`src/rtl/pipe_stage_reg.sv`:
```
// Inter-stage pipeline register with valid/ready flow control, optional 2-entry skid
// buffer, flush-to-bubble and a saturating bubble-cycle counter.
module pipe_stage_reg #(
  parameter int               WIDTH    = 32,
  parameter int               NFIELDS  = 5,
  parameter int               IR_FIELD = 2,
  parameter logic [WIDTH-1:0] NOP      = '0,
  parameter bit               SKID     = 1'b1,
  parameter int               CNT_W    = 16
) (
  input  logic                     clk,
  input  logic                     reset,
  input  logic                     flush,
  input  logic                     in_valid,
  output logic                     in_ready,
  input  logic [NFIELDS*WIDTH-1:0] in_data,
  output logic                     out_valid,
  input  logic                     out_ready,
  output logic [NFIELDS*WIDTH-1:0] out_data,
  output logic [1:0]               occupancy,
  output logic [CNT_W-1:0]         bubble_cnt
);

  localparam int DW = NFIELDS * WIDTH;
  localparam logic [DW-1:0] BUBBLE = DW'(NOP) << (IR_FIELD * WIDTH);

  typedef enum logic [1:0] {
    EMPTY = 2'd0,
    FULL1 = 2'd1,
    FULL2 = 2'd2
  } state_t;

  state_t          state, state_next;
  logic [DW-1:0]   main_q, skid_q;
  logic            in_fire, out_fire;
  logic            load_main_in, load_main_skid, load_skid;

  assign in_fire  = in_valid & in_ready;
  assign out_fire = out_valid & out_ready;

  always_ff @(posedge clk) begin
    if (!reset) state <= EMPTY;
    else        state <= state_next;
  end

  // FULL2 is only reachable with the skid buffer; without it in_ready already implies out_fire.
  always_comb begin
    state_next     = state;
    load_main_in   = 1'b0;
    load_main_skid = 1'b0;
    load_skid      = 1'b0;
    case (state)
      EMPTY: begin
        if (in_fire) begin
          state_next   = FULL1;
          load_main_in = 1'b1;
        end
      end
      FULL1: begin
        if (in_fire && out_fire) begin
          load_main_in = 1'b1;
        end else if (in_fire) begin
          if (SKID) begin
            state_next = FULL2;
            load_skid  = 1'b1;
          end else begin
            load_main_in = 1'b1;
          end
        end else if (out_fire) begin
          state_next = EMPTY;
        end
      end
      FULL2: begin
        if (out_fire) begin
          state_next     = FULL1;
          load_main_skid = 1'b1;
        end
      end
      default: state_next = EMPTY;
    endcase
    if (flush) begin
      state_next     = EMPTY;
      load_main_in   = 1'b0;
      load_main_skid = 1'b0;
      load_skid      = 1'b0;
    end
  end

  always_comb begin
    out_valid = (state != EMPTY);
    occupancy = state;
    out_data  = main_q;
    if (SKID) in_ready = (state != FULL2);
    else      in_ready = out_ready | ~out_valid;
  end

  always_ff @(posedge clk) begin
    if (!reset || flush) begin
      main_q <= BUBBLE;
      skid_q <= '0;
    end else begin
      if (load_main_in)        main_q <= in_data;
      else if (load_main_skid) main_q <= skid_q;
      if (load_skid)           skid_q <= in_data;
    end
  end

  always_ff @(posedge clk) begin
    if (!reset) begin
      bubble_cnt <= '0;
    end else if (out_ready && !out_valid && (bubble_cnt != {CNT_W{1'b1}})) begin
      bubble_cnt <= bubble_cnt + 1'b1;
    end
  end

endmodule
```
`config.mk`:
```
export PLATFORM = ihp-sg13g2
export DESIGN_NAME = pipe_stage_reg
export DESIGN_NICKNAME = d
export VERILOG_FILES = /design/src/rtl/pipe_stage_reg.sv
export SDC_FILE = /design/constraint.sdc
export NUM_CORES = 1
export LEC_CHECK = 0
export ABC_AREA = 1
export ABC_CLOCK_PERIOD_IN_PS = 2300
export BUFFER_PORTS_ARGS = -buffer_cell sg13g2_buf_4
export CAP_MARGIN = 10
export CORE_MARGIN = 30
export CORE_UTILIZATION = 59
export CTS_BUF_LIST = sg13g2_buf_16
export CTS_CLUSTER_DIAMETER = 60
export DETAILED_ROUTE_END_ITERATION = 8
export GPL_TIMING_DRIVEN = 0
export PLACE_DENSITY = 0.94
export SKIP_LAST_GASP = 1
export SLEW_MARGIN = 25
export SYNTH_ARGS = -nofsm -noshare
export SYNTH_HDL_FRONTEND = slang
export SYNTH_SLANG_ARGS = --single-unit
```
`constraint.sdc`:
```
create_clock -name clk -period 2.3 [get_ports clk]
set_input_delay 0.23 -clock clk [delete_from_list [all_inputs] [get_ports clk]]
set_output_delay 0.23 -clock clk [all_outputs]
set_load 0.01 [all_outputs]
```
Word level (Yosys, flattened, before mapping)
Index checks and enable logic that the tools add are counted.
Cells by class
  add/sub/neg operators: 1
  equal/unequal tests: 8
  muxes and demuxes: 18
  bitwise operators: 3
  reduce and logical (&&, ||, !) cells: 11
Operators by type and width (number)
  $mux 160: 2
  $add 16x1->16 const B: 1
  $ne 16x16->1 const B: 1
  $mux 2: 5
  $mux 1: 9
  $ne 2x2->1 const B: 4
  $pmux 2 s3: 1
  $reduce_and 4->1: 1
  $reduce_bool 2->1: 2
  $logic_and 1x1->1: 3
  $ne 3x3->1 const B: 1
  $and 1x1->1: 2
  $eq 2x1->1 const B: 1
  $eq 2x2->1 const B: 1
  $logic_not 1->1: 2
  $logic_not 2->1: 1
  $pmux 1 s2: 1
  $reduce_or 2->1: 1
  $logic_or 1x1->1: 1
  $not 1->1: 1
Word-level totals
  register bits after elaboration: 338
  bits of input ports: 165
  output and inout bits: 180

Logic depth before layout (Yosys ltp)
Gate-level depths: netlist of the first run.
  word-level depth: 7
  depth in mapped cells: 12
  mapped depth without buffers: 11

Worst setup path before layout of the first run
Ideal clock, no wire load.
  path type: flip-flop to flip-flop
  from: register bubble_cnt[0]
  to: register bubble_cnt[0]
  setup time: 0.119 ns
  arrival time: 1.387 ns
  slack: 0.794 ns
  stages on the path, launching flop included: 12
  cells stage by stage: dfrbpq_1 > nand2_2 > nor3_2 > nand4_1 > nor3_2 > nand3_1 > nor3_2 > nand3_1 > buf_4 > buf_8 > a21oi_1 > nor2_1
Between the ends
  cells in the longest elaborated chain, start to end: 2
  elaborated cells between the ends (all ways): 3
  classes of those cells: 1 x add/sub; 1 x eq/ne; 1 x reduce/logical
RTL lines
  start, declared: line 21  | output logic [CNT_W-1:0] bubble_cnt
  start signal, assigned: line 112  | bubble_cnt <= bubble_cnt + 1'b1;
  branches (longest 2 deep; another with $add 16x1->16)
Several ways; the timed one is not identified.
A chain may end at the register's enable or synchronous reset.

Worst setup path in the final report of the first run
  from: input reset
  to: register main_q[83] (netlist: out_data[83])
Between the ends
  cells in the longest elaborated chain, start to end: 2
RTL lines
  start, declared: line 12  | input logic reset,
  $logic_not 1->1
  $logic_or 1x1->1: line 98  | if (!reset || flush) begin
  end signal, assigned: line 102  | if (load_main_in) main_q <= in_data;
  end signal, assigned: line 103  | else if (load_main_skid) main_q <= skid_q;
  end, declared: line 34  | logic [DW-1:0] main_q, skid_q;
No other way between the ends.

==> run summary, run 1 <==
Slew HR -> 86.2%
setup ws final -> 138 ps
cell internal pwr -> 0.0120 W
hold depth -> 2
cts bufs inserted -> 52
die height -> 272 um
worst r2r dst -> bubble_cnt[7]
unrepaired setup endpoints after global routing -> no
Root Buffer -> buf_16
Reg-to-Reg Start -> bubble_cnt[0]
pre-CTS WS -> -357 ps
share of total power in combinational logic -> 5.1%
most common cell after layout, fill and taps aside -> buf_4
maximum VDD drop -> 10600 uV
tap cell count -> 0
fin. max-slew vios -> 0
Mapped Avg Cell Area -> 17.3 um^2
drt first pass iters -> 5
dpl hpwl -> 61500 um
status -> finished, final reports clean
Placement Cell Area -> 34900 um^2
final setup fails -> 0
# placed instances -> 2346
LEAKAGE -> 785 nW
commonest non-fill, non-tap cells in the layout -> buf_4, dfrbpq_1, tiehi, a21oi_1, buf_1
Hold Vio Cnt, Final -> 0
Vias/cell -> 6.42
fraction of layout cells with a size suffix above 1 -> 17.2%
slowest stage cell, crit path -> buf_1
Ports -> 345
total core area -> 44800 um^2
DR vias -> 15475
clk_skew -> 8.41 ps
Mapped Area -> 26600 um^2
WP buf/inv -> 12
Crit path max-delay family -> buffers and inverters
number of global-route vias before repair -> 14819
DRT iter0 DRCs -> 1668
setup repair bufs after CTS -> 0
clock share of power -> 38.1%
gp weighted congestion -> 0.584
max-fanout violation count -> 0
crit path max fanout -> 8
crit start category -> input port
ANT nets after route -> 0
fin nets -> 2567
Synth area leaders -> dfrbpq_1, a21oi_1, a22oi_1
Max Cap Violations -> 0
Sw Share -> 16.2%
# diodes -> 0
FMAX -> 0.463 GHz
insertion delay to the later sink of the worst-skew pair -> 270 ps
wire per inst -> 34.3 um
Synth top area share -> 62.2%
DRC Markers -> 0
post-route non-filler standard cell count -> 2409
Area Growth Syn to Fin -> 41.2%
Hold Path Class -> in -> reg
Unique masters post-synth -> 23
row count -> 56
CTS tree -> built
post-synth top area cell -> dfrbpq_1
Synth Instances -> 1542
sw power -> 0.00231 W
critical-path cell list -> buf_1 -> buf_1 -> inv_1 -> buf_1 -> nor2_1 -> buf_2 -> inv_1 -> buf_1 -> buf_1 -> buf_2 -> buf_2 -> buf_1 -> buf_1 -> a21oi_1
YS warnings -> 1
starting density of the core -> 59.4%
Tmin final -> 2160 ps
largest net degree at the start of global routing -> 11
Die X -> 272 um
Seq/Total Area, Yosys -> 62.2%
final period utilization -> 94.0%
PortBufs -> 343
Worst Hold Path EP -> occupancy[1]
Seq pwr share -> 56.7%
overall die area -> 74200 um^2
R2R cell count -> 13
Power Total -> 0.0143 W
cell repeated most along the worst path -> buf_1
CTS H-Tree Depth -> 3
crit path kind -> in -> reg
Reg2Reg Setup Slack -> 150 ps
Worst Path Required -> 2430 ps
clock tree buffer depth -> 3
synthesized flop and latch total -> 338
clock slew at reported path FFs -> 30 ps
Worst-Margin Slew -> 346 ps
Sink Count -> 338
Overflow after GRT -> 0
final-layout fill cell count -> 1455
Finished Cell Area -> 37600 um^2
crit-path max cell delay -> 230 ps
cell area power density -> 380 nW/um^2
Hold Startpoint -> out_ready
routed wire length -> 82700 um
Total GRT Usage -> 14.3%
antenna violations before repair -> 0
CP Capture Type -> flop
crit path DAT -> 2300 ps
first-pass GRT wire length -> 120000 um
-- metal layers --
metal / vias up / share of wire (%) / global-route usage, % / routed length (um)
Metal5: - / 0.21 / 0.0514 / 174
Metal4: 24 / 11 / 2.39 / 8900
Metal3: 1182 / 39 / 19.5 / 32400
Metal2: 7306 / 50 / 37.3 / 41200
Metal1: 6963 / - / - / -
-- stage by stage --
| stage | util (%) | setup TNS [ps] | hold WS (ps) |
|---|---|---|---|
| after floorplan | - | 0 | 267 |
| after global placement | 76.0 | 0 | 276 |
| after detailed placement | 78.0 | -20940 | 279 |
| after CTS | 83.8 | 0 | 80.1 |
| after global routing | 83.9 | 0 | 79.2 |
| final | 83.9 | 0 | 109 |
-- flip-flops by register name (all words and copies together), names as in the netlist --
| signal | cells |
|---|---|
| skid_q | 160 |
| bubble_cnt | 16 |
| occupancy | 2 |
| out_data | 160 |
-- logic make-up after synthesis --
kind of cell	count (synthesis)	share of synthesized area, %
DFF	338	62.2
and+or+nand+nor	231	6.65
xor gates and xnor gates	5	0.273
buffers and inverters	309	7.30
AOI/OAI and AO/OA	658	23.5
other	1	0.0273
-- synth_stat cells --
cell and count:
nand4_1 1, dfrbpq_1 338, a22oi_1 160, nand3_1 12, nand3b_1 1, buf_8 1
a21oi_1 336, nor2_1 17, buf_4 1, nor2b_1 2, tiehi 1, a221oi_1 1
nor4_1 1, and2_1 2, buf_1 128, nor3_2 3, xnor2_1 5, nand2_2 2
o21ai_1 161, inv_1 179, nand2b_1 2, nand2_1 180, nor3_1 8
-- area by class of cell --
type,count,area (um^2),share of cell area [%]
Sequential cell,338,16600,44.1
Multi-Input combinational cell,894,8110,21.6
Timing Repair Buffer,469,5900,15.7
Clock buffer,57,2590,6.88
Tie cell,338,2450,6.53
Inverter,179,974,2.59
Buffer,130,973,2.59
Clock inverter,4,25.4,0.0676
-- worst max path at each step --
stage	slack (ps)	to	from	depth (start not counted)
finish	140	out_data[83]	reset	14
global route	20	out_data[109]	reset	14
CTS	20	out_data[109]	reset	14
detailed placement	-360	out_data[88]	reset	14
global placement	220	out_data[59]	reset	9
floorplan	790	bubble_cnt[0]	bubble_cnt[0]	11
-- timing repair --
action | 4_1_cts | 5_1_grt
endpoints found under the setup margin | 57 | 65
hold buffers | 0 | 0
resized for setup | 2 | 5
-- power groups by stage --
stage	logic [W]	clock network [W]	registers, W
after floorplan	0.000262	0	0.00816
after CTS	0.000696	0.00541	0.00810
after global routing	0.000789	0.00560	0.00810
after global placement	0.000611	0	0.00816
final	0.000734	0.00544	0.00810
after detailed placement	0.000674	0	0.00816
No activity file was read; power rests on OpenSTA's default activity.
==> inputs of run 2 (changes only) <==
--- a/config.mk
+++ b/config.mk
@@ -11,7 +11,6 @@
 export CAP_MARGIN = 10
 export CORE_MARGIN = 30
 export CORE_UTILIZATION = 59
-export CTS_BUF_LIST = sg13g2_buf_16
 export CTS_CLUSTER_DIAMETER = 60
 export DETAILED_ROUTE_END_ITERATION = 8
 export GPL_TIMING_DRIVEN = 0
==> run summary, run 2 (same netlist as run 1, synthesis figures left out) <==
final setup fails -> 0 (unchanged)
# diodes -> 0 (unchanged)
CTS H-Tree Depth -> 3 (unchanged)
number of global-route vias before repair -> 14739 (-0.54%)
CP Capture Type -> flop
commonest non-fill, non-tap cells in the layout -> buf_4, dfrbpq_1, tiehi, a21oi_1, buf_1
row count -> 56 (unchanged)
final period utilization -> 96.6% (+2.6 points)
dpl hpwl -> 61500 um (unchanged)
Slew HR -> 86.3% (+0.13 points)
Sink Count -> 338 (unchanged)
largest net degree at the start of global routing -> 11 (unchanged)
area taken by multi-input logic gates -> 8110 um^2 (unchanged)
DR vias -> 15395 (-0.52%)
Area Growth Syn to Fin -> 40.4%
Hold Vio Cnt, Final -> 0 (unchanged)
share of total power in combinational logic -> 5.2% (about the same)
gp weighted congestion -> 0.584 (unchanged)
most common cell after layout, fill and taps aside -> buf_4
cts bufs inserted -> 52 (unchanged)
FMAX -> 0.450 GHz (-2.7%)
maximum VDD drop -> 9120 uV (-14%)
Vias/cell -> 6.39 (-0.52%)
ANT nets after route -> 0 (unchanged)
FF/Latch Area -> 16600 um^2 (unchanged)
status -> finished, final reports clean
antenna violations before repair -> 0 (unchanged)
overall die area -> 74200 um^2 (unchanged)
clock tree buffer depth -> 3 (unchanged)
cell internal pwr -> 0.0117 W (-2.5%)
routed wire length -> 81500 um (-1.5%)
crit path kind -> in -> reg
Die X -> 272 um (unchanged)
LEAKAGE -> 793 nW (+1.0%)
unrepaired setup endpoints after global routing -> yes
crit path max fanout -> 8 (unchanged)
Worst-Margin Slew -> 343 ps (-3.17 ps)
pre-CTS WS -> -357 ps (unchanged)
wire per inst -> 33.8 um (-1.5%)
clock slew at reported path FFs -> 30 ps (about the same)
Sw Share -> 16.2% (-0.027 points)
setup repair bufs after CTS -> 0 (unchanged)
fin. max-slew vios -> 0 (unchanged)
final-layout fill cell count -> 1455 (unchanged)
clk_skew -> 12.1 ps (+3.72 ps)
Worst Path Required -> 2480 ps (+50 ps)
Max Cap Violations -> 0 (unchanged)
first-pass GRT wire length -> 118000 um (-1.7%)
fraction of layout cells with a size suffix above 1 -> 17.2% (-0.042 points)
starting density of the core -> 59.4% (unchanged)
tap cell count -> 0 (unchanged)
Placement Cell Area -> 34900 um^2 (unchanged)
insertion delay to the later sink of the worst-skew pair -> 320 ps (+50 ps)
Total GRT Usage -> 14.0% (-0.24 points)
cell area power density -> 372 nW/um^2 (-2.0%)
total core area -> 44800 um^2 (unchanged)
Root Buffer -> buf_8
Seq pwr share -> 58.2% (+1.5 points)
die height -> 272 um (unchanged)
Tmin final -> 2220 ps (+59.8 ps)
sw power -> 0.00225 W (-2.7%)
setup ws final -> 78.3 ps (-59.8 ps)
Hold Path Class -> in -> reg
crit start category -> input port
drt first pass iters -> 5 (unchanged)
clock share of power -> 36.6% (-1.5 points)
Finished Cell Area -> 37400 um^2 (-0.54%)
PortBufs -> 343 (unchanged)
cts hold-fix bufs -> 0 (unchanged)
DRC Markers -> 0 (unchanged)
Overflow after GRT -> 0 (unchanged)
crit path DAT -> 2400 ps (+100 ps)
Ports -> 345 (unchanged)
fin nets -> 2567 (unchanged)
max-fanout violation count -> 0 (unchanged)
CTS tree -> built
DRT iter0 DRCs -> 1682 (+0.84%)
## run 2: changes by cell type in the layout (fill, tap and decap cells not counted)
cell,previous run,this run
buf_16,57,48
buf_8,1,10
buf_1,248,249
buf_4,345,344
## run 2: through the flow
stage               util [%]  TNS (ps)  total power (W)  std cells  hold WS (ps)
floorplan                  -         0          0.00842       1879           267
CTS                     83.4         0           0.0139       2407          36.8
global route            83.4    -0.994           0.0141       2409          26.9
finish                  83.4         0           0.0139       2409          60.8
detailed placement      78.0    -20940          0.00883       2346           279
global placement        76.0         0          0.00877       2222           276
## run 2: path summary, 6_finish.rpt
path / startpoint / to / slack [ps] / cells after the start
setup reg to reg: occupancy[1] / out_data[94] / 160 / 13
hold / removal: out_ready / occupancy[1] / 60 / 2
setup / recovery: reset / out_data[83] / 80 / 14
hold reg to reg: skid_q[62] / skid_q[62] / 290 / 2
## run 2: what timing repair did
action	4_1_cts	5_1_grt
endpoints found under the setup margin	47	65
cloned	0	0
gates resized for setup	2	3
## run 2: critical path, cell delays in order
cell and delay (ps):
buf_1 70, buf_1 170, inv_1 100, buf_1 200
nor2_1 80, buf_1 210, inv_1 60, buf_1 110
buf_1 260, buf_2 220, buf_2 220, buf_1 160
buf_1 220, a21oi_1 90
## run 2: final cells by class
cell class	count	area share, %
Clock inverter	4	0.0680
Inverter	179	2.61
Multi-Input combinational cell	894	21.7
Sequential cell	338	44.3
Clock buffer	57	6.39
Buffer	130	2.60
Timing Repair Buffer	469	15.8
Tie cell	338	6.56
## run 2: layer usage
| metal | vias to the layer above | wire, um | GRT usage (%) |
|---|---|---|---|
| Metal1 | 6974 | - | - |
| Metal2 | 7296 | 40200 | 36.5 |
| Metal3 | 1107 | 32300 | 19.4 |
| Metal4 | 18 | 8890 | 2.36 |
| Metal5 | - | 96 | 0 |
## run 2: power by group through the flow
stage	combinational, W	sequential [W]	clock, W
after floorplan	0.000262	0.00816	0
after global placement	0.000611	0.00816	0
after detailed placement	0.000674	0.00816	0
after CTS	0.000693	0.00809	0.00507
after global routing	0.000784	0.00810	0.00526
final	0.000729	0.00810	0.00508
==> inputs of run 3 (changes only) <==
--- a/config.mk
+++ b/config.mk
@@ -5,16 +5,16 @@
 export SDC_FILE = /design/constraint.sdc
 export NUM_CORES = 1
 export LEC_CHECK = 0
-export ABC_AREA = 1
 export ABC_CLOCK_PERIOD_IN_PS = 2300
 export BUFFER_PORTS_ARGS = -buffer_cell sg13g2_buf_4
 export CAP_MARGIN = 10
 export CORE_MARGIN = 30
 export CORE_UTILIZATION = 59
 export CTS_CLUSTER_DIAMETER = 60
+export CTS_CLUSTER_SIZE = 8
 export DETAILED_ROUTE_END_ITERATION = 8
-export GPL_TIMING_DRIVEN = 0
-export PLACE_DENSITY = 0.94
+export GPL_TIMING_DRIVEN = 1
+export PLACE_DENSITY = 0.93
 export SKIP_LAST_GASP = 1
 export SLEW_MARGIN = 25
 export SYNTH_ARGS = -nofsm -noshare
==> run summary, run 3 <==
status -> finished, final reports clean
Synth top cells by count -> dfrbpq_1, a21oi_1, nand2_1
# diodes -> 0 (unchanged)
fraction of layout cells with a size suffix above 1 -> 18.3% (+1.1 points)
row count -> 57 (+1.8%)
setup ws final -> 487 ps (+409 ps)
end-of-flow core utilization -> 80.9% (-2.5 points)
number of global-route vias before repair -> 14554 (-1.3%)
post-route non-filler standard cell count -> 2382 (-1.1%)
starting density of the core -> 59.3% (-0.081 points)
area taken by multi-input logic gates -> 9360 um^2 (+15%)
Root Buffer -> buf_8
fin nets -> 2540 (-1.1%)
cts bufs inserted -> 52 (unchanged)
final period utilization -> 78.8% (-18 points)
Mapped Avg Cell Area -> 17.8 um^2 (+3.1%)
final setup TNS -> 0 ps (unchanged)
Synth Instances -> 1551 (+0.58%)
cell area power density -> 366 nW/um^2 (-1.5%)
crit path max fanout -> 8 (unchanged)
synthesized flop and latch total -> 338 (unchanged)
Synth Flop Type -> dfrbpq_1
DRT iter0 DRCs -> 1175 (-30%)
Hold Vio Cnt, Final -> 0 (unchanged)
Max Cap Violations -> 0 (unchanged)
crit start category -> flop
most common cell after layout, fill and taps aside -> buf_4
dpl hpwl -> 59200 um (-3.6%)
Mapped Area -> 27600 um^2 (+3.7%)
crit path kind -> reg -> reg
count leader, synth -> dfrbpq_1
wire per inst -> 32.2 um (-4.7%)
overall die area -> 76300 um^2 (+2.9%)
Unique masters post-synth -> 30 (+30%)
drt first pass iters -> 5 (unchanged)
fin. max-slew vios -> 0 (unchanged)
final-layout fill cell count -> 1587 (+9.1%)
unrepaired setup endpoints after global routing -> no
first-pass GRT wire length -> 113000 um (-4.2%)
Vias/cell -> 6.30 (-1.5%)
Slew HR -> 80.4% (-5.9 points)
crit path DAT -> 2000 ps (-400 ps)
LEAKAGE -> 877 nW (+11%)
Worst Path Required -> 2490 ps (about the same)
Tmin final -> 1810 ps (-409 ps)
largest net degree at the start of global routing -> 9 (-2)
insertion delay to the later sink of the worst-skew pair -> 320 ps (about the same)
Reg-to-Reg Start -> occupancy[0]
worst r2r dst -> skid_q[113]
clock slew at reported path FFs -> 30 ps (about the same)
pre-CTS WS -> 351 ps (+708 ps)
routed wire length -> 76700 um (-5.8%)
Hold Path Class -> in -> reg
Synth top area share -> 60.0% (-2.2 points)
clock tree buffer depth -> 3 (unchanged)
Total GRT Usage -> 12.7% (-1.3 points)
Overflow after GRT -> 0 (unchanged)
Area Growth Syn to Fin -> 36.4%
# placed instances -> 2321 (-1.1%)
commonest non-fill, non-tap cells in the layout -> buf_4, dfrbpq_1, tiehi, a21oi_1, nand2_1
clk_skew -> 14.1 ps (+2.01 ps)
YS warnings -> 1 (unchanged)
tap cell count -> 0 (unchanged)
post-cts sizing count -> 0 (-2)
die height -> 276 um (+1.4%)
Ports -> 345 (unchanged)
final setup fails -> 0 (unchanged)
total core area -> 46500 um^2 (+3.9%)
max-fanout violation count -> 0 (unchanged)
Seq/Total Area, Yosys -> 60.0% (-2.2 points)
setup repair bufs after CTS -> 0 (unchanged)
ANT nets after route -> 0 (unchanged)
FMAX -> 0.552 GHz (+23%)
Hold Startpoint -> out_ready
cts hold-fix bufs -> 0 (unchanged)
PortBufs -> 344 (+0.29%)
R2R cell count -> 8 (-5)
CP Capture Type -> flop
FF/Latch Area -> 16600 um^2 (unchanged)
Synth area leaders -> dfrbpq_1, a21oi_1, nand2_1
CTS tree -> built
Reg2Reg Setup Slack -> 490 ps (+330 ps)
CTS H-Tree Depth -> 3 (unchanged)
hold depth -> 2 (unchanged)
DR vias -> 15001 (-2.6%)
Die X -> 276 um (+1.4%)
Worst Hold Path EP -> occupancy[1]
DRC Markers -> 0 (unchanged)
gp weighted congestion -> 0.616 (+5.4%)
post-synth top area cell -> dfrbpq_1
maximum VDD drop -> 7270 uV (-20%)
Sink Count -> 338 (unchanged)
antenna violations before repair -> 0 (unchanged)
Worst-Margin Slew -> 491 ps (+147 ps)
## run 3: worst max-delay path by stage
stage / startpoint / end / slack, ps / cells after the start
after floorplan: bubble_cnt[1] / bubble_cnt[10] / 1140 / 5
after global placement: out_ready / out_data[64] / 380 / 10
after detailed placement: out_ready / skid_q[120] / 350 / 10
after CTS: occupancy[0] / skid_q[113] / 480 / 8
after global routing: occupancy[0] / skid_q[113] / 320 / 8
final: occupancy[0] / skid_q[113] / 490 / 8
## run 3: area by class of cell
cell class                 count  area share, %
inverter                       8          0.116
multi-input combinational   1052           24.9
clock inverter                 4         0.0675
clock buffer                  57           6.35
tie                          338           6.51
sequential                   338           44.0
timing repair buffer         585           18.1
## run 3: cell families after synthesis
logic type	share of synthesized area, %
buffers and inverters	6.07
and+or+nand+nor	16.2
DFF	60.0
AOI/OAI and AO/OA	17.5
other	0.0263
muxes	0.263
## run 3: routing by layer
layer	wire, um	vias up	global-route usage, %
Metal1	-	7084	-
Metal2	40400	7134	33.4
Metal3	31100	771	18.2
Metal4	4990	12	0.831
Metal5	289	-	0.117
## run 3: critical path: stages (launching register included)
cell      delay (ps)
dfrbpq_1         260
nand2b_1         140
nor3_1           430
buf_2            250
buf_2            130
buf_1            110
buf_1            170
nand2_1          110
a21oi_1           80
## run 3: through the flow
step	hold WS (ps)	total power [W]	cell area, um^2
floorplan	278	0.00841	30100
global placement	285	0.00875	35200
detailed placement	291	0.00877	35200
CTS	23.8	0.0138	37700
global route	24.0	0.0140	37700
finish	57.0	0.0138	37700
## run 3: power by group
part	total, W	internal [W]	switching [W]
logic	0.000660	0.000281	0.000379
clock network	0.00505	0.00331	0.00175
registers	0.00808	0.00805	0.0000327
total	0.0138	0.0116	0.00216
